$ cat src/rtl/pkt_bus_arb_pkg.sv
// Purpose: shared types and helpers for the packet bus arbiter and its round-robin picker.
// Latency: n/a (types, constants and one combinational function).
// Backpressure: n/a.
package pkt_bus_arb_pkg;

  typedef enum logic {
    IDLE   = 1'b0,
    LOCKED = 1'b1
  } pkt_arb_state_e;

  localparam int WIDTH_BITS_PER_BYTE = 8;

  // Widest requester set the picker supports; narrower sets are zero-padded.
  localparam int RR_MAX_REQ = 16;

  typedef struct packed {
    logic       any;
    logic [3:0] idx;
  } rr_result_t;

  // First set bit of req_mask searching upward from last+1, wrapping.
  // Zero padding above the real requester count is skipped by the search,
  // so wrapping at 16 behaves exactly like wrapping at the real count.
  function automatic rr_result_t rr_next(input logic [15:0] req_mask,
                                         input logic [3:0]  last);
    rr_result_t res;
    logic [3:0] pos;
    res = '0;
    for (int k = 1; k <= RR_MAX_REQ; k++) begin
      pos = last + 4'(k);
      if (!res.any && req_mask[pos]) begin
        res.any = 1'b1;
        res.idx = pos;
      end
    end
    return res;
  endfunction

endpackage

$ cat src/rtl/pkt_bus_arbiter_rr_pick.sv
// Purpose: combinational round-robin priority picker (rr_pick), up to 16 requesters.
// Latency: 0 cycles, purely combinational.
// Backpressure: none; caller decides what to do with the winner.
// Ports: mask (candidate set), last (previous winner) -> winner, any (mask non-zero).
module rr_pick
  import pkt_bus_arb_pkg::*;
#(
  parameter int N    = 4,
  parameter int ID_W = $clog2(N)
) (
  input  logic [N-1:0]    mask,
  input  logic [ID_W-1:0] last,
  output logic [ID_W-1:0] winner,
  output logic            any
);

  rr_result_t w_res;

  always_comb begin
    w_res = rr_next(16'(mask), 4'(last));
  end

  assign winner = ID_W'(w_res.idx);
  assign any    = w_res.any;

endmodule

$ cat src/rtl/pkt_bus_arbiter.sv
// Purpose: packet-granular round-robin arbiter sharing one parser input bus among NUM_REQ sources.
// Latency: 1 cycle from accepted beat to bus_out_*, all outputs straight from flops.
// Backpressure: per-requester req_ready only; the parser side has no backpressure.
// Ports: clk_host/rst (sync, active-high); req_valid/sop/eop/byteen/data in, req_ready out;
//        bus_out_valid/sop/eop/byteen/data and grant_id to the parser; err_proto/err_req_id.
// Optional: define PKT_BUS_ARB_PROTOCOL_CHECK_EN to build the sticky protocol checker;
//           otherwise err_proto/err_req_id are tied to 0.
module pkt_bus_arbiter
  import pkt_bus_arb_pkg::*;
#(
  parameter  int NUM_REQ          = 4,
  parameter  int WIDTH_DATA_BYTES = 8,
  localparam int ID_W             = $clog2(NUM_REQ),
  localparam int DW               = WIDTH_DATA_BYTES * WIDTH_BITS_PER_BYTE
) (
  input  logic                                  clk_host,
  input  logic                                  rst,
  input  logic [NUM_REQ-1:0]                    req_valid,
  input  logic [NUM_REQ-1:0]                    req_sop,
  input  logic [NUM_REQ-1:0]                    req_eop,
  input  logic [NUM_REQ*WIDTH_DATA_BYTES-1:0]   req_byteen,
  input  logic [NUM_REQ*DW-1:0]                 req_data,
  output logic [NUM_REQ-1:0]                    req_ready,
  output logic                                  bus_out_valid,
  output logic                                  bus_out_sop,
  output logic                                  bus_out_eop,
  output logic [WIDTH_DATA_BYTES-1:0]           bus_out_byteen,
  output logic [DW-1:0]                         bus_out_data,
  output logic [ID_W-1:0]                       grant_id,
  output logic                                  err_proto,
  output logic [ID_W-1:0]                       err_req_id
);

  pkt_arb_state_e r_state, w_state_nxt;
  logic [ID_W-1:0] r_owner, w_owner_nxt;
  logic [ID_W-1:0] r_last, w_last_nxt;

  logic [NUM_REQ-1:0]          w_cand;
  logic [ID_W-1:0]             w_winner;
  logic                        w_any;
  logic [ID_W-1:0]             w_sel;
  logic                        w_sel_valid, w_sel_sop, w_sel_eop;
  logic [WIDTH_DATA_BYTES-1:0] w_sel_be;
  logic [DW-1:0]               w_sel_data;
  logic [NUM_REQ-1:0]          w_ready;
  logic                        w_acc;

  // Only SOP beats may open a grant.
  assign w_cand = req_valid & req_sop;

  rr_pick #(.N(NUM_REQ)) u_rr_pick (
    .mask   (w_cand),
    .last   (r_last),
    .winner (w_winner),
    .any    (w_any)
  );

  // The beat under consideration comes from the picker when idle, the owner when locked.
  assign w_sel = (r_state == IDLE) ? w_winner : r_owner;

  always_comb begin
    w_sel_valid = 1'b0;
    w_sel_sop   = 1'b0;
    w_sel_eop   = 1'b0;
    w_sel_be    = '0;
    w_sel_data  = '0;
    for (int i = 0; i < NUM_REQ; i++) begin
      if (w_sel == ID_W'(i)) begin
        w_sel_valid = req_valid[i];
        w_sel_sop   = req_sop[i];
        w_sel_eop   = req_eop[i];
        w_sel_be    = req_byteen[i*WIDTH_DATA_BYTES +: WIDTH_DATA_BYTES];
        w_sel_data  = req_data[i*DW +: DW];
      end
    end
  end

  always_ff @(posedge clk_host) begin
    if (rst) begin
      r_state <= IDLE;
      r_owner <= '0;
      r_last  <= ID_W'(NUM_REQ - 1);
    end else begin
      r_state <= w_state_nxt;
      r_owner <= w_owner_nxt;
      r_last  <= w_last_nxt;
    end
  end

  // Ready depends only on state plus req_valid/req_sop (through the picker);
  // eop only steers the next state, never the ready bits.
  always_comb begin
    w_state_nxt = r_state;
    w_owner_nxt = r_owner;
    w_last_nxt  = r_last;
    w_ready     = '0;
    w_acc       = 1'b0;
    case (r_state)
      IDLE: begin
        if (w_any) begin
          w_ready[w_winner] = 1'b1;
          w_acc             = 1'b1;
          if (w_sel_eop) begin
            w_last_nxt = w_winner;
          end else begin
            w_state_nxt = LOCKED;
            w_owner_nxt = w_winner;
          end
        end
      end
      LOCKED: begin
        // Grant is held across owner bubbles until its EOP is accepted.
        w_ready[r_owner] = 1'b1;
        w_acc            = w_sel_valid;
        if (w_sel_valid && w_sel_eop) begin
          w_state_nxt = IDLE;
          w_last_nxt  = r_owner;
        end
      end
      default: begin
        w_state_nxt = IDLE;
      end
    endcase
  end

  assign req_ready = w_ready;

  always_ff @(posedge clk_host) begin
    if (rst) begin
      bus_out_valid  <= 1'b0;
      bus_out_sop    <= 1'b0;
      bus_out_eop    <= 1'b0;
      bus_out_byteen <= '0;
      bus_out_data   <= '0;
      grant_id       <= '0;
    end else if (w_acc) begin
      bus_out_valid  <= 1'b1;
      bus_out_sop    <= w_sel_sop;
      bus_out_eop    <= w_sel_eop;
      bus_out_byteen <= w_sel_be;
      bus_out_data   <= w_sel_data;
      grant_id       <= w_sel;
    end else begin
      // grant_id keeps the last owner so it still names the most recent beat.
      bus_out_valid  <= 1'b0;
      bus_out_sop    <= 1'b0;
      bus_out_eop    <= 1'b0;
      bus_out_byteen <= '0;
      bus_out_data   <= '0;
    end
  end

`ifdef PKT_BUS_ARB_PROTOCOL_CHECK_EN
  logic            r_err;
  logic [ID_W-1:0] r_err_id;
  logic            w_viol;
  logic [ID_W-1:0] w_viol_id;

  // Lowest-index non-owner offender wins; an owner re-issuing SOP mid-packet
  // takes precedence since it corrupts the packet actually on the bus.
  always_comb begin
    w_viol    = 1'b0;
    w_viol_id = '0;
    for (int i = NUM_REQ - 1; i >= 0; i--) begin
      if (req_valid[i] && !req_sop[i] &&
          !(r_state == LOCKED && r_owner == ID_W'(i))) begin
        w_viol    = 1'b1;
        w_viol_id = ID_W'(i);
      end
    end
    if (r_state == LOCKED && w_sel_valid && w_sel_sop) begin
      w_viol    = 1'b1;
      w_viol_id = r_owner;
    end
  end

  always_ff @(posedge clk_host) begin
    if (rst) begin
      r_err    <= 1'b0;
      r_err_id <= '0;
    end else if (!r_err && w_viol) begin
      r_err    <= 1'b1;
      r_err_id <= w_viol_id;
    end
  end

  assign err_proto  = r_err;
  assign err_req_id = r_err_id;
`else
  assign err_proto  = 1'b0;
  assign err_req_id = '0;
`endif

endmodule

$ cat config.mk
export PLATFORM = asap7
export DESIGN_NAME = pkt_bus_arbiter
export DESIGN_NICKNAME = d
export VERILOG_FILES = /design/src/rtl/pkt_bus_arb_pkg.sv /design/src/rtl/pkt_bus_arbiter_rr_pick.sv /design/src/rtl/pkt_bus_arbiter.sv
export SDC_FILE = /design/constraint.sdc
export NUM_CORES = 1
export LEC_CHECK = 0
export ABC_AREA = 1
export BUFFER_PORTS_ARGS = -buffer_cell BUFx2_ASAP7_75t_R
export CAP_MARGIN = 10
export CORE_UTILIZATION = 42
export CORNER = TC
export DETAILED_ROUTE_END_ITERATION = 12
export PLACE_DENSITY = 0.78
export SLEW_MARGIN = 30
export SYNTH_ARGS = -nofsm -noshare
export SYNTH_HDL_FRONTEND = slang
export SYNTH_SLANG_ARGS = --single-unit
$ cat constraint.sdc
# times in ps, capacitances in fF
create_clock -name clk_host -period 500 [get_ports clk_host]
set_input_delay 75 -clock clk_host [delete_from_list [all_inputs] [get_ports clk_host]]
set_output_delay 75 -clock clk_host [all_outputs]
set_load 5 [all_outputs]
# ---- After elaboration in Yosys (flattened, before gate mapping)
# Cells that the tools add are included.
dict set report word_totals {
  inputBits 302
  word_cells 177
  regBits 82
  out_inout_bits 84
}
dict set report classes {
  n_reduce_logical 37
  magnitude_cmp 20
  n_eq_ne 6
  mux 86
  bitwise_logic 4
  addsub 15
}
# cell n
set ops {}
lappend ops {{64-bit 2-to-1 mux} 4}
lappend ops {{5-bit 2-to-1 mux} 16}
lappend ops {{4-bit by 5-bit less-than comparator with 1-bit output, second input constant} 15}
lappend ops {{1-bit binary-select mux with 4-bit select} 15}
lappend ops {{1-bit 2-to-1 mux} 35}
lappend ops {{8-bit 2-to-1 mux} 4}
lappend ops {{1-bit logical AND} 18}
lappend ops {{2-bit by 3-bit adder with 4-bit output, second input constant} 4}
lappend ops {{2-bit by 4-bit adder with 4-bit output, second input constant} 4}
lappend ops {{1-bit logical NOT} 15}
lappend ops {{3-bit by 3-bit adder with 4-bit output, second input constant} 2}
lappend ops {{2-bit 2-to-1 mux} 4}
lappend ops {{4-bit one-hot mux with 2 select lines} 1}
lappend ops {{2-bit by 2-bit adder with 3-bit output, second input constant} 2}
lappend ops {{2-bit by 3-bit less-than comparator with 1-bit output, second input constant} 2}
lappend ops {{3-bit AND reduction} 2}
lappend ops {{2-bit by 5-bit less-than comparator with 1-bit output, second input constant} 1}
lappend ops {{3-bit by 1-bit adder with 4-bit output, second input constant} 1}
lappend ops {{3-bit by 2-bit adder with 4-bit output, second input constant} 1}
lappend ops {{4-bit AND} 1}
lappend ops {{1-bit demux with 2-bit select} 2}
lappend ops {{2-bit == test, second input constant} 2}
lappend ops {{2-bit by 1-bit greater-or-equal comparator with 1-bit output, second input constant} 2}
lappend ops {{4-bit 2-to-1 mux} 1}
lappend ops {{other kinds (10)} 14}

# ---- Logic depth before layout (Yosys ltp)
# Gate-level depths: netlist of the first run.
dict set report depth {
  word_depth 58
  depth_mapped 20
  mapped_depth_nobuf 20
}

# ---- Cells and area by module
# From an unflattened synthesis of the first run, not the netlist that was laid out.
dict set report unflattened {
  hier_cells 695
  area_unflattened_um2 83.762
}
# mod cells_each instances area_each_um2
set modules_own_cells {}
lappend modules_own_cells {pkt_bus_arbiter 642 1 77.930}
lappend modules_own_cells {rr_pick 53 1 5.832}

# ---- Least setup slack after synthesis of the first run
# Ideal clock, no wire load.
dict set report synth_path {
  path_kind {register to output}
  startpoint {register r_last[0]}
  endpoint {output req_ready[3]}
  arrival_ps 449.7
  required_time_ps 425.0
  path_stages_with_launch 16
  slack_ps -24.7
  path_cell_list {DFFHQNx1 -> INVx4 -> NAND3x1 -> AOI21x1 -> INVx3 -> NAND3x2 -> NOR2x2 -> NAND2x2 -> NOR2x2 -> INVx2 -> NAND2x1 -> AOI21x1 -> NOR2x2 -> BUFx2 -> BUFx3 -> BUFx4f}
}
dict set report synth_between {
  elab_chain_cells 55
}
# item line
set synth_lines {}
lappend synth_lines {{start: declaration} pkt_bus_arbiter.sv:36} ;# logic [ID_W-1:0] r_last, w_last_nxt;
lappend synth_lines {{start signal: assignment} pkt_bus_arbiter.sv:82} ;# r_last <= ID_W'(NUM_REQ - 1);
lappend synth_lines {{start signal: assignment} pkt_bus_arbiter.sv:86} ;# r_last <= w_last_nxt;
lappend synth_lines {{2-bit by 1-bit adder with 3-bit output} pkt_bus_arb_pkg.sv:30} ;# pos = last + 4'(k);
lappend synth_lines {{1-bit binary-select mux with 4-bit select} pkt_bus_arb_pkg.sv:31} ;# if (!res.any && req_mask[pos]) begin
lappend synth_lines {{1-bit 2-to-1 mux (implied by the code)} pkt_bus_arb_pkg.sv:31}
lappend synth_lines {{5-bit 2-to-1 mux} pkt_bus_arb_pkg.sv:31}
lappend synth_lines {{1-bit logical NOT} pkt_bus_arb_pkg.sv:31}
lappend synth_lines {{1-bit logical AND} pkt_bus_arb_pkg.sv:31}
lappend synth_lines {{5-bit 2-to-1 mux} pkt_bus_arb_pkg.sv:31}
lappend synth_lines {{1-bit logical NOT} pkt_bus_arb_pkg.sv:31}
lappend synth_lines {{(+39 left out)} --}
lappend synth_lines {{1-bit logical AND} pkt_bus_arb_pkg.sv:31}
lappend synth_lines {{5-bit 2-to-1 mux *} pkt_bus_arb_pkg.sv:31}
lappend synth_lines {{2-bit by 3-bit less-than comparator with 1-bit output (implied by the code) / 2-bit by 1-bit greater-or-equal comparator with 1-bit output (equally long branches)} pkt_bus_arbiter.sv:101} ;# w_ready[w_winner] = 1'b1;
lappend synth_lines {{1-bit logical AND (implied by the code)} pkt_bus_arbiter.sv:101}
lappend synth_lines {{1-bit 2-to-1 mux (implied by the code)} pkt_bus_arbiter.sv:101}
lappend synth_lines {{1-bit demux with 2-bit select} pkt_bus_arbiter.sv:101}
lappend synth_lines {{4-bit 2-to-1 mux *} pkt_bus_arbiter.sv:100} ;# if (w_any) begin
lappend synth_lines {{4-bit one-hot mux with 2 select lines *} pkt_bus_arbiter.sv:98} ;# case (r_state)
lappend synth_lines {{end: declaration} pkt_bus_arbiter.sv:23} ;# output logic [NUM_REQ-1:0] req_ready,
# Every way passes the cells marked *; elsewhere a longest branch is shown, timed or not. The select of a mux whose other input is x is not followed.

# ---- Worst setup path after layout of the first run
# Same ends and word-level chain as after synthesis.

==> results of run 1 <==
cell type report:
cell class | count | share of cell area (%)
clock inverters | 5 | 0.802
well taps | 102 | 2.41
repair buffers | 469 | 31.8
multi-input cells | 345 | 40.2
flip-flops and latches | 82 | 19.4
tie cells | 3 | 0.106
inverters | 106 | 3.90
clock buffers | 11 | 1.45
stage by stage:
step / std cells / hold slack, ps / util (%)
detailed placement: 1062 / 53.1 / 58.7
CTS: 1106 / 24.1 / 62.0
floorplan: 584 / 50.8 / -
global placement: 1062 / 53.5 / 58.7
global route: 1123 / 22.8 / 64.2
finish: 1123 / 26.2 / 64.2
cell families after synthesis:
family,count (synthesis),share of synthesized area (%)
DFF,82,28.9
buffers and inverters,155,12.1
and+or+nand+nor,156,23.6
other,1,0.0529
xor gates and xnor gates,2,0.405
AOI/OAI and AO/OA,186,35.0
Yosys cell counts, types with 5 or more instances:
library cell / count / area [um2]
NAND2x1: 29 / 2.54
AOI21x1: 16 / 1.87
NOR2x1: 33 / 2.89
DFFHQNx1: 82 / 23.9
AOI221x1: 72 / 14.7
INVx1: 101 / 4.42
AO21x1: 5 / 0.437
BUFx2: 37 / 2.70
BUFx12f: 8 / 2.10
NAND3x1: 12 / 1.92
NOR3x1: 9 / 1.44
NOR2x2: 63 / 9.19
OAI21x1: 17 / 1.98
AO22x1: 72 / 9.45
repair_timing:
action / in CTS / in global routing
cloned: 1 / 7
endpoints found under the hold margin: 0 / 0
gates resized for setup: 19 / 47
pin swaps: 15 / 16
setup buffers: 27 / 10
setup endpoints to repair: 80 / 83
layer usage:
metal  part of all wire, %  vias up  global-route usage [%]  wire length [um]
M1                       -     2886                       -                 -
M2                      33     3703                    24.7               871
M3                      44      601                    22.5              1180
M4                      14      235                    5.49               362
M5                     9.5        0                    6.72               253
M6                       0        0                       0                 0
M7                       0        -                       0                 0
where the power goes:
| group | internal, W | total [W] | switching [W] |
|---|---|---|---|
| clock network | 0.0000795 | 0.000159 | 0.0000796 |
| logic | 0.000567 | 0.00144 | 0.000877 |
| registers | 0.000364 | 0.000396 | 0.0000318 |
final timing paths:
check,start,cells past startpoint,endpoint
hold reg to reg,r_owner[0]$_SDFFE_PP0P_,1,r_owner[0]$_SDFFE_PP0P_
hold / removal,req_data[199],3,bus_out_data[7]$_SDFF_PP0_
setup / recovery,r_last[0]$_SDFFE_PP1P_,14,req_ready[3]
setup reg to reg,r_last[0]$_SDFFE_PP1P_,20,bus_out_data[44]$_SDFF_PP0_
placed cells by master (no fill, tap or decap), types with 2 or more instances in the layout:
cell,n
BUFx24,2
AO22x2,3
INVx2,4
AO21x2,2
AO32x1,2
INVx6,2
AO22x1,69
INVx5,2
BUFx16f,2
NAND3x1,9
NOR3x1,9
NAND2x2,4
NAND3x2,6
DFFHQNx2,2
AOI221x1,72
AOI21x1,16
OAI21x1,17
BUFx6f,24
BUFx4f,2
BUFx3,49
NAND2x1,26
AO21x1,5
NOR2x2,66
AND2x2,3
NOR2x1,30
BUFx4,10
INVx3,2
TIELOx1,3
BUFx2,380
DFFHQNx1,80
BUFx12f,11
INVx1,99
sequential cells by signal, indices dropped and copies added (netlist names):
| signal | flops |
|---|---|
| bus_out_data | 64 |
| bus_out_byteen | 8 |
| grant_id | 2 |
| r_last | 2 |
| r_owner | 2 |
| bus_out_eop | 1 |
| bus_out_sop | 1 |
| bus_out_valid | 1 |
| r_state | 1 |
critical path: cells and delay by family, from the launching register on:
family                    cells  cell delay, ps
buffers and inverters         5             116
xor gates and xnor gates      1              29
DFF                           1              74
and+or+nand+nor               6             104
AOI/OAI and AO/OA             2              39
==> run_results.csv, run 1 <==
group,metric,value,unit
floorplan,dieArea,257,um2
timing,rsz0062_at_grt,"true",
clock_tree,path_clk_slew,30,ps
clock_tree,clockBufferDepth,2,
setup_path,crit_type,"flip-flop to primary output",
global_route,grt_use_total,12.0,%
global_route,gr-total-overflow,0,
pwr,power.total,0.00200,W
synthesis,async_reset_ff_share,0,%
synthesis,synthCells,582,
setup_path,reg2reg_slack,-3,ps
detailed_routing,firstDrtPassIters,3,
synthesis,synth.distinct_cells,32,
floorplan,placeableCoreArea,193,um2
place,place_hpwl,2.11,mm
hold_path,hold_class,"input pin to flip-flop",
floorplan,die_h,16.0,um
layout,multi_input_area,49.7,um2
layout,drive_above_1_share,56.8,%
clock_tree,cts_buffers,9,
global_route,grt_pass1_vias,7215,
timing,hold_violations,0,
timing,fin_tns_setup,-42.6,ps
pwr,powerDensity,16200,nW/um2
place,dp_slack,-15.2,ps
timing,slew-limit-headroom,72.2,%
timing,slew_violations,0,
layout,regArea,23.9,um2
detailed_routing,drt_iter0_drc,91,
global_route,grt_first_pass_wirelength,3.91,mm
layout,fillers,996,
floorplan,die_w,16.0,um
setup_path,end_kind,"primary output",
place,portBuffers,382,
detailed_routing,drc,0,
synthesis,syn_area_per_cell,0.142,um2
setup_path,cp-start-kind,"flip-flop",
timing,clock_skew,5.73,ps
run,drv_cap,0,
synthesis,synth-main-ff-cell,"DFFHQNx1",
layout,syn_to_final_growth,49.5,%
global_route,grt_max_degree,37,
detailed_routing,antenna_left,0,
outcome,violations,"negative setup slack",
synthesis,synth-seq-area-share,28.9,%
setup_path,slowest_delay,74,ps
detailed_routing,wl_per_cell,2.37,um
detailed_routing,vias,7425,
synthesis,ys_seq_elements,82,
floorplan,pin_count,386,
setup_path,slowest_stage,"DFFHQNx2",
layout,layout.nets,1318,
timing,maxClockFrequency,1960,MHz
clock_tree,tritoncts,"built",
timing,min_period,511,ps
setup_path,path_max_fanout,3,
clock_tree,cts-root-buf,"BUFx4",
floorplan,row_count,51,
synthesis,syn_area,82.7,um2
setup_path,critPathMostFrequentCell,"BUFx6f",
setup_path,crit_arrival,436,ps
pwr,vdd_drop_max,0.00413,V
place,dpl_cell_area,113,um2
clock_tree,clk_latency,67,ps
timing,worstMarginPinSlew,88.9,ps
clock_tree,hold_buffers,0,
setup_path,cp.required,425,ps
floorplan,start_util,42.9,%
timing,setup_viol,11,
setup_path,cp_cell_sequence,"BUFx6f -> XOR2x2 -> AOI21x1 -> NOR2x2 -> NAND3x2 -> NOR2x2 -> BUFx6f -> NAND3x2 -> NAND3x1 -> OAI21x1 -> BUFx6f -> NOR2x2 -> BUFx6f -> BUFx12f",
clock_tree,htreeDepth,3,
layout,finalInstanceArea,124,um2
outcome,status,"finished with violations",
clock_tree,cts.sinks,82,
detailed_routing,drt-total-wl,2.66,mm
timing,worst_slack,-11.0,ps
place,gp_congestion,0.598,
detailed_routing,vias_per_cell,6.61,
layout,diodes,0,
synthesis,yosys_warnings,1,
timing,fin_crit_sh,102,%
pwr,p_leak,104,nW
(Power assumes the default switching activity.)
==> inputs of run 2 (changes only) <==
--- a/config.mk
+++ b/config.mk
@@ -8,10 +8,11 @@
 export ABC_AREA = 1
 export BUFFER_PORTS_ARGS = -buffer_cell BUFx2_ASAP7_75t_R
 export CAP_MARGIN = 10
-export CORE_UTILIZATION = 42
+export CORE_UTILIZATION = 40
 export CORNER = TC
 export DETAILED_ROUTE_END_ITERATION = 12
-export PLACE_DENSITY = 0.78
+export GPL_TIMING_DRIVEN = 0
+export PLACE_DENSITY = 0.75
 export SLEW_MARGIN = 30
 export SYNTH_ARGS = -nofsm -noshare
 export SYNTH_HDL_FRONTEND = slang
==> constraint.sdc (replaced) <==
# times in ps, capacitances in fF
create_clock -name clk_host -period 500 [get_ports clk_host]
set_input_delay 75 -clock clk_host [delete_from_list [all_inputs] [get_ports clk_host]]
set_output_delay 75 -clock clk_host [all_outputs]
set_load 0.5 [all_outputs]
==> run 2 against run 1 <==
Against the previous run: the flow still finishes with violations (negative setup slack); register-to-register slack got worse by 13 ps; clock skew is 2.5 ps lower; first-iteration DRC count increased by 8.8%; power decreased by 12%; die area grew 4.4%; largest cell class unchanged.
==> run_results.csv, run 2 (synthesis results as in run 1) <==
group,metric,value,unit
outcome,status,"finished with violations",
outcome,violations,"negative setup slack",
floorplan,start_util,41.2,%
layout,top_register,"bus_out_data",
hold_path,hold_class,"input pin to flip-flop",
layout,fillers,1071,
timing,fin_crit_sh,104,%
timing,rsz0062_at_grt,"true",
clock_tree,cts_buffers,9,
detailed_routing,antenna_left,0,
setup_path,crit_arrival,447,ps
hold_path,hold_path_startpoint,"req_data[1]",
layout,regArea,23.9,um2
place,place_hpwl,2.30,mm
global_route,gr-total-overflow,0,
pwr,powerDensity,14500,nW/um2
timing,setup_viol,63,
setup_path,rr_worst_depth,21,
place,place_inst,1067,
setup_path,worstSetupStartpoint,"r_last[0]$_SDFFE_PP1P_",
clock_tree,clockBufferDepth,2,
timing,hold_violations,0,
global_route,grt_use_total,12.2,%
run,drv_cap,0,
layout,stdcell_count,1122,
global_route,grt_pass1_vias,7214,
layout,top_regs,"bus_out_data x64, bus_out_byteen x8",
setup_path,cp-start-kind,"flip-flop",
layout,largest_reg_flops,64,
setup_path,cp.required,425,ps
setup_path,path_max_fanout,7,
detailed_routing,firstDrtPassIters,4,
global_route,grt_first_pass_wirelength,4.03,mm
global_route,grt_max_degree,19,
detailed_routing,drt-m2-wl,891,um
layout,syn_to_final_growth,46.0,%
clock_tree,path_clk_slew,25,ps
detailed_routing,wl_m3,1.17,mm
floorplan,row_count,52,
clock_tree,cts-root-buf,"BUFx4",
detailed_routing,drt_iter0_drc,99,
hold_path,whs_path_depth,3,
floorplan,die_h,16.4,um
detailed_routing,drc,0,
floorplan,dieArea,268,um2
timing,clock_skew,3.19,ps
layout,most-common-layout-cells,"BUFx2, INVx1, DFFHQNx1",
pwr,power.total,0.00175,W
clock_tree,cts.sinks,82,
setup_path,end_kind,"primary output",
layout,drive_above_1_share,56.1,%
place,portBuffers,379,
place,gp_congestion,0.609,
timing,worstMarginPinSlew,57.4,ps
floorplan,pin_count,386,
detailed_routing,vias,7468,
layout,final_common_cell,"BUFx2",
detailed_routing,m4_length,446,um
pwr,p_leak,99.2,nW
detailed_routing,vias_per_cell,6.66,
timing,fin_tns_setup,-801,ps
clock_tree,hold_buffers,0,
timing,min_period,522,ps
clock_tree,clk_latency,64,ps
floorplan,die_w,16.4,um
layout,multi_input_area,49.4,um2
timing,slew-limit-headroom,82.1,%
layout,layout.nets,1315,
setup_path,crit_type,"flip-flop to primary output",
layout,diodes,0,
setup_path,regToRegStartpoint,"r_last[0]$_SDFFE_PP1P_",
timing,slew_violations,0,
timing,worst_slack,-22.2,ps
floorplan,placeableCoreArea,201,um2
detailed_routing,wl_per_cell,2.47,um
timing,maxClockFrequency,1920,MHz
clock_tree,htreeDepth,3,
pwr,vdd_drop_max,0.00399,V
clock_tree,tritoncts,"built",
detailed_routing,drt-total-wl,2.77,mm
run 2: per-stage QoR:
stage	area (um2)	util, %	setup WS, ps	hold slack [ps]
final	121	60.1	-22.2	28.6
after global routing	121	60.1	-37.4	25.1
after floorplan	83.1	-	1.01	50.8
after global placement	114	56.6	-71.8	53.7
after CTS	120	59.7	-22.9	26.5
after detailed placement	114	56.6	-72.0	53.9
run 2: routing by layer:
metal	up-vias	global-route usage (%)	part of all wire, %
M7	-	0	0
M6	2	0	0
M5	4	6.37	9.5
M4	209	6.08	16
M3	626	22.4	42
M2	3750	25.5	32
M1	2877	-	-
run 2: where the power goes:
| part | leakage (nW) | internal, W | switching, W |
|---|---|---|---|
| sequential | 18.4 | 0.000364 | 0.0000280 |
| clock | 2.07 | 0.0000546 | 0.0000698 |
| combinational | 78.8 | 0.000522 | 0.000713 |
| total | 99.2 | 0.000940 | 0.000811 |
run 2: path summary, 6_finish.rpt:
path | end | slack (ps)
min reg2reg | r_owner[0]$_SDFFE_PP0P_ | 55
max reg2reg | bus_out_data[53]$_SDFF_PP0_ | -16
max | req_ready[3] | -22
min | bus_out_data[1]$_SDFF_PP0_ | 29
run 2: repair_timing:
action,4_1_cts,5_1_grt
gates cloned,0,0
pin swaps,20,9
setup endpoints to repair,82,80
setup buffers,32,8
resized for setup,40,5
run 2: area by class of cell:
| cell class | count | share of cell area, % |
|---|---|---|
| Multi-Input combinational cell | 344 | 40.9 |
| Timing Repair Buffer | 419 | 26.0 |
| Sequential cell | 82 | 19.8 |
| Buffer | 48 | 5.25 |
| Inverter | 106 | 3.98 |
| Tap cell | 104 | 2.51 |
| Clock buffer | 14 | 1.24 |
| Clock inverter | 2 | 0.181 |
| Tie cell | 3 | 0.109 |
run 2: worst max-delay path: stages, from the launching register on:
cell and delay (ps):
DFFHQNx2 84, BUFx12f 31, BUFx3 21, OAI21x1 19
NAND2x1 19, INVx1 20, NOR2x2 19, BUFx6f 23
NAND3x2 12, NAND3x1 17, OAI21x1 33, NOR2x2 25
BUFx12f 23, BUFx12f 16, BUFx6f 15
==> inputs of run 3 (changes only) <==
--- a/config.mk
+++ b/config.mk
@@ -5,14 +5,12 @@
 export SDC_FILE = /design/constraint.sdc
 export NUM_CORES = 1
 export LEC_CHECK = 0
-export ABC_AREA = 1
 export BUFFER_PORTS_ARGS = -buffer_cell BUFx2_ASAP7_75t_R
-export CAP_MARGIN = 10
 export CORE_UTILIZATION = 40
 export CORNER = TC
 export DETAILED_ROUTE_END_ITERATION = 12
 export GPL_TIMING_DRIVEN = 0
-export PLACE_DENSITY = 0.75
+export PLACE_DENSITY = 0.77
 export SLEW_MARGIN = 30
 export SYNTH_ARGS = -nofsm -noshare
 export SYNTH_HDL_FRONTEND = slang
==> run 3 against run 2 <==
Against the previous run: the run now ends clean; final area decreased by 12%; critical path depth decreased by 5; clock skew rose by 0.37 ps; first-iteration DRC count is 94% higher; power decreased by 29%; register-to-register slack better by 130 ps; worst hold slack worse by 6.3 ps; sequential share of layout area is 2.7 points higher; combinational power is 38% lower.
==> run_results.csv, run 3 <==
group,metric,value,unit
pwr,vdd_drop_max,0.00347,V
hold_path,whs_path_depth,2,
detailed_routing,drt-m2-wl,911,um
timing,worstMarginPinSlew,74.7,ps
synthesis,syn_area_per_cell,0.128,um2
global_route,gr-usage-m3,21.7,%
timing,hold_violations,0,
timing,fin_tns_setup,0,ps
clock_tree,htreeDepth,3,
floorplan,dieArea,241,um2
global_route,gr-total-overflow,0,
layout,top_regs,"bus_out_data x64, bus_out_byteen x8",
layout,largest_reg_flops,64,
detailed_routing,wl_m3,1.04,mm
setup_path,end_kind,"primary output",
clock_tree,cts_resized,0,
global_route,grt_pass1_vias,6959,
synthesis,synth_common_cells,"INVx1, DFFHQNx1, AO22x1, OA21x2, AND3x1",
pwr,p_leak,94.0,nW
layout,final_common_cell,"BUFx2",
layout,top_register,"bus_out_data",
global_route,grt_use_total,13.1,%
setup_path,rr_worst_depth,11,
synthesis,synth_top_cell_by_area,"DFFHQNx1",
layout,drive_above_1_share,60.9,%
synthesis,synthCells,571,
setup_path,slowest_delay,57,ps
detailed_routing,vias_per_cell,6.97,
detailed_routing,m4_length,388,um
synthesis,synth-seq-area-share,32.8,%
synthesis,async_reset_ff_share,0,%
global_route,m2_usage,27.4,%
place,dp_slack,71.0,ps
synthesis,synth.area.top_cells,"DFFHQNx1, AO22x1, OA21x2, AO222x2, AND3x1",
floorplan,die_w,15.5,um
timing,slew_violations,0,
floorplan,pin_count,386,
setup_path,cp-start-kind,"flip-flop",
layout,syn_to_final_growth,45.2,%
setup_path,cp.required,425,ps
detailed_routing,drc,0,
synthesis,ys_seq_elements,82,
setup_path,path_max_fanout,10,
synthesis,synth-main-ff-cell,"DFFHQNx1",
setup_path,cp_cell_sequence,"BUFx6f -> INVx1 -> OA211x2 -> OR4x1 -> BUFx6f -> NAND2x1 -> AND2x2 -> BUFx2 -> BUFx2",
global_route,top_usage_layer,"M2",
synthesis,synth.distinct_cells,34,
floorplan,die_h,15.5,um
timing,worst_slack,30.3,ps
detailed_routing,antenna_left,0,
pwr,power.total,0.00124,W
detailed_routing,drt-total-wl,2.67,mm
synthesis,synth_most_common_cell,"INVx1",
clock_tree,hold_buffers,0,
hold_path,hold_class,"input pin to flip-flop",
clock_tree,path_clk_slew,26,ps
global_route,grt_first_pass_wirelength,3.87,mm
setup_path,path_delay_family,"buffers and inverters",
clock_tree,tritoncts,"built",
global_route,use_m4,6.25,%
layout,diodes,0,
synthesis,yosys_warnings,1,
clock_tree,cts-root-buf,"BUFx4",
outcome,status,"complete, no violations",
floorplan,placeableCoreArea,178,um2
setup_path,reg2reg_slack,115,ps
synthesis,syn_area,73.0,um2
place,portBuffers,381,
detailed_routing,vias,7444,
setup_path,r2r-end,"bus_out_byteen[4]$_SDFF_PP0_",
setup_path,regToRegStartpoint,"r_last[0]$_SDFFE_PP1P_",
setup_path,crit_buf_inv,5,
place,gp_congestion,0.606,
pwr,powerDensity,11700,nW/um2
clock_tree,cts_buffers,9,
detailed_routing,firstDrtPassIters,3,
setup_path,crit_type,"flip-flop to primary output",
timing,clock_skew,3.55,ps
hold_path,worstHoldEndpoint,"r_state$_SDFF_PP0_",
hold_path,hold_path_startpoint,"rst",
timing,setup_viol,0,
place,place_hpwl,2.25,mm
timing,min_period,470,ps
setup_path,slowest_stage,"DFFHQNx1",
synthesis,synth_top_area_share,32.8,%
floorplan,start_util,41.0,%
timing,rsz0062_at_grt,"false",
detailed_routing,drt_iter0_drc,192,
setup_path,crit_arrival,395,ps
clock_tree,clockBufferDepth,2,
layout,most-common-layout-cells,"BUFx2, INVx1, DFFHQNx1",
timing,slew-limit-headroom,76.7,%
timing,fin_crit_sh,93.9,%
layout,fin_util,59.6,%
detailed_routing,wl_per_cell,2.50,um
clock_tree,clk_latency,65,ps
global_route,grt_max_degree,15,
run,drv_cap,0,
clock_tree,cts_setup_buffers,0,
timing,maxClockFrequency,2130,MHz
layout,layout.nets,1267,
clock_tree,cts.sinks,82,
floorplan,row_count,49,
[run 3: cell types whose count changed after synthesis, sizes merged, moves of 10 or more]
| cell | delta |
|---|---|
| AO21 | +25 |
| OA21 | +58 |
| AOI21 | -14 |
| NOR2 | -91 |
| NAND3 | -15 |
| AO32 | +10 |
| NAND2 | -18 |
| AND2 | +36 |
| AO222 | +27 |
| INV | -21 |
| OAI21 | -16 |
| AOI221 | -70 |
| AND3 | +50 |
[run 3: kinds of logic after synthesis]
group	after synthesis	synth area share, %
AOI/OAI and AO/OA	220	37.3
DFF	82	32.8
other	1	0.0599
buffers and inverters	141	13.0
and+or+nand+nor	127	16.8
[run 3: worst reg2reg max path, stage delays in order, from the launching register on]
cell and delay [ps]:
DFFHQNx1 57, BUFx4f 27, AND4x1 36, AO31x2 29, OR4x1 19, BUFx6f 21, AND5x1 44, OA31x2 42
AND2x4 29, BUFx12f 23, BUFx12f 23, OA21x2 25
[run 3: how the worst max path moves through the flow]
stage | from | endpoint | depth (start not counted)
after floorplan | req_valid[3] | req_ready[2] | 8
after global placement | req_sop[3] | req_ready[2] | 9
after detailed placement | req_sop[3] | req_ready[2] | 9
after CTS | r_last[1]$_SDFFE_PP1P_ | req_ready[2] | 9
after global routing | r_last[1]$_SDFFE_PP1P_ | req_ready[2] | 9
final | r_last[1]$_SDFFE_PP1P_ | req_ready[2] | 9
[run 3: layout make-up]
| class | instances | area (um2) |
|---|---|---|
| timing repair buffer | 381 | 27.8 |
| sequential | 82 | 23.9 |
| tap | 98 | 2.86 |
| fill | 996 | 71.9 |
| clock buffer | 13 | 1.98 |
| inverter | 85 | 3.72 |
| multi-input combinational | 347 | 39.5 |
| buffer | 56 | 5.79 |
| tie | 3 | 0.131 |
| clock inverter | 3 | 0.292 |
[run 3: where the power goes]
| part | internal, W | switching (W) | leakage (nW) | total (W) |
|---|---|---|---|---|
| registers | 0.000310 | 0.0000201 | 18.4 | 0.000330 |
| logic | 0.000415 | 0.000342 | 72.6 | 0.000757 |
| clock network | 0.0000812 | 0.0000743 | 3.07 | 0.000156 |
| total | 0.000806 | 0.000436 | 94.0 | 0.00124 |
[run 3: metal layers]
| layer | up-vias | share of wire (%) |
|---|---|---|
| M1 | 2863 | - |
| M2 | 3593 | 34 |
| M3 | 705 | 39 |
| M4 | 279 | 15 |
| M5 | 4 | 12 |
| M6 | 0 | 0 |
| M7 | - | 0 |
[run 3: through the flow]
stage | cell area, um2 | cells | hold WS, ps
after CTS | 106 | 1068 | 19.8
after global placement | 104 | 1052 | 76.7
final | 106 | 1068 | 22.3
after global routing | 106 | 1068 | 19.4
after floorplan | 73.1 | 573 | 70.7
after detailed placement | 104 | 1052 | 75.5
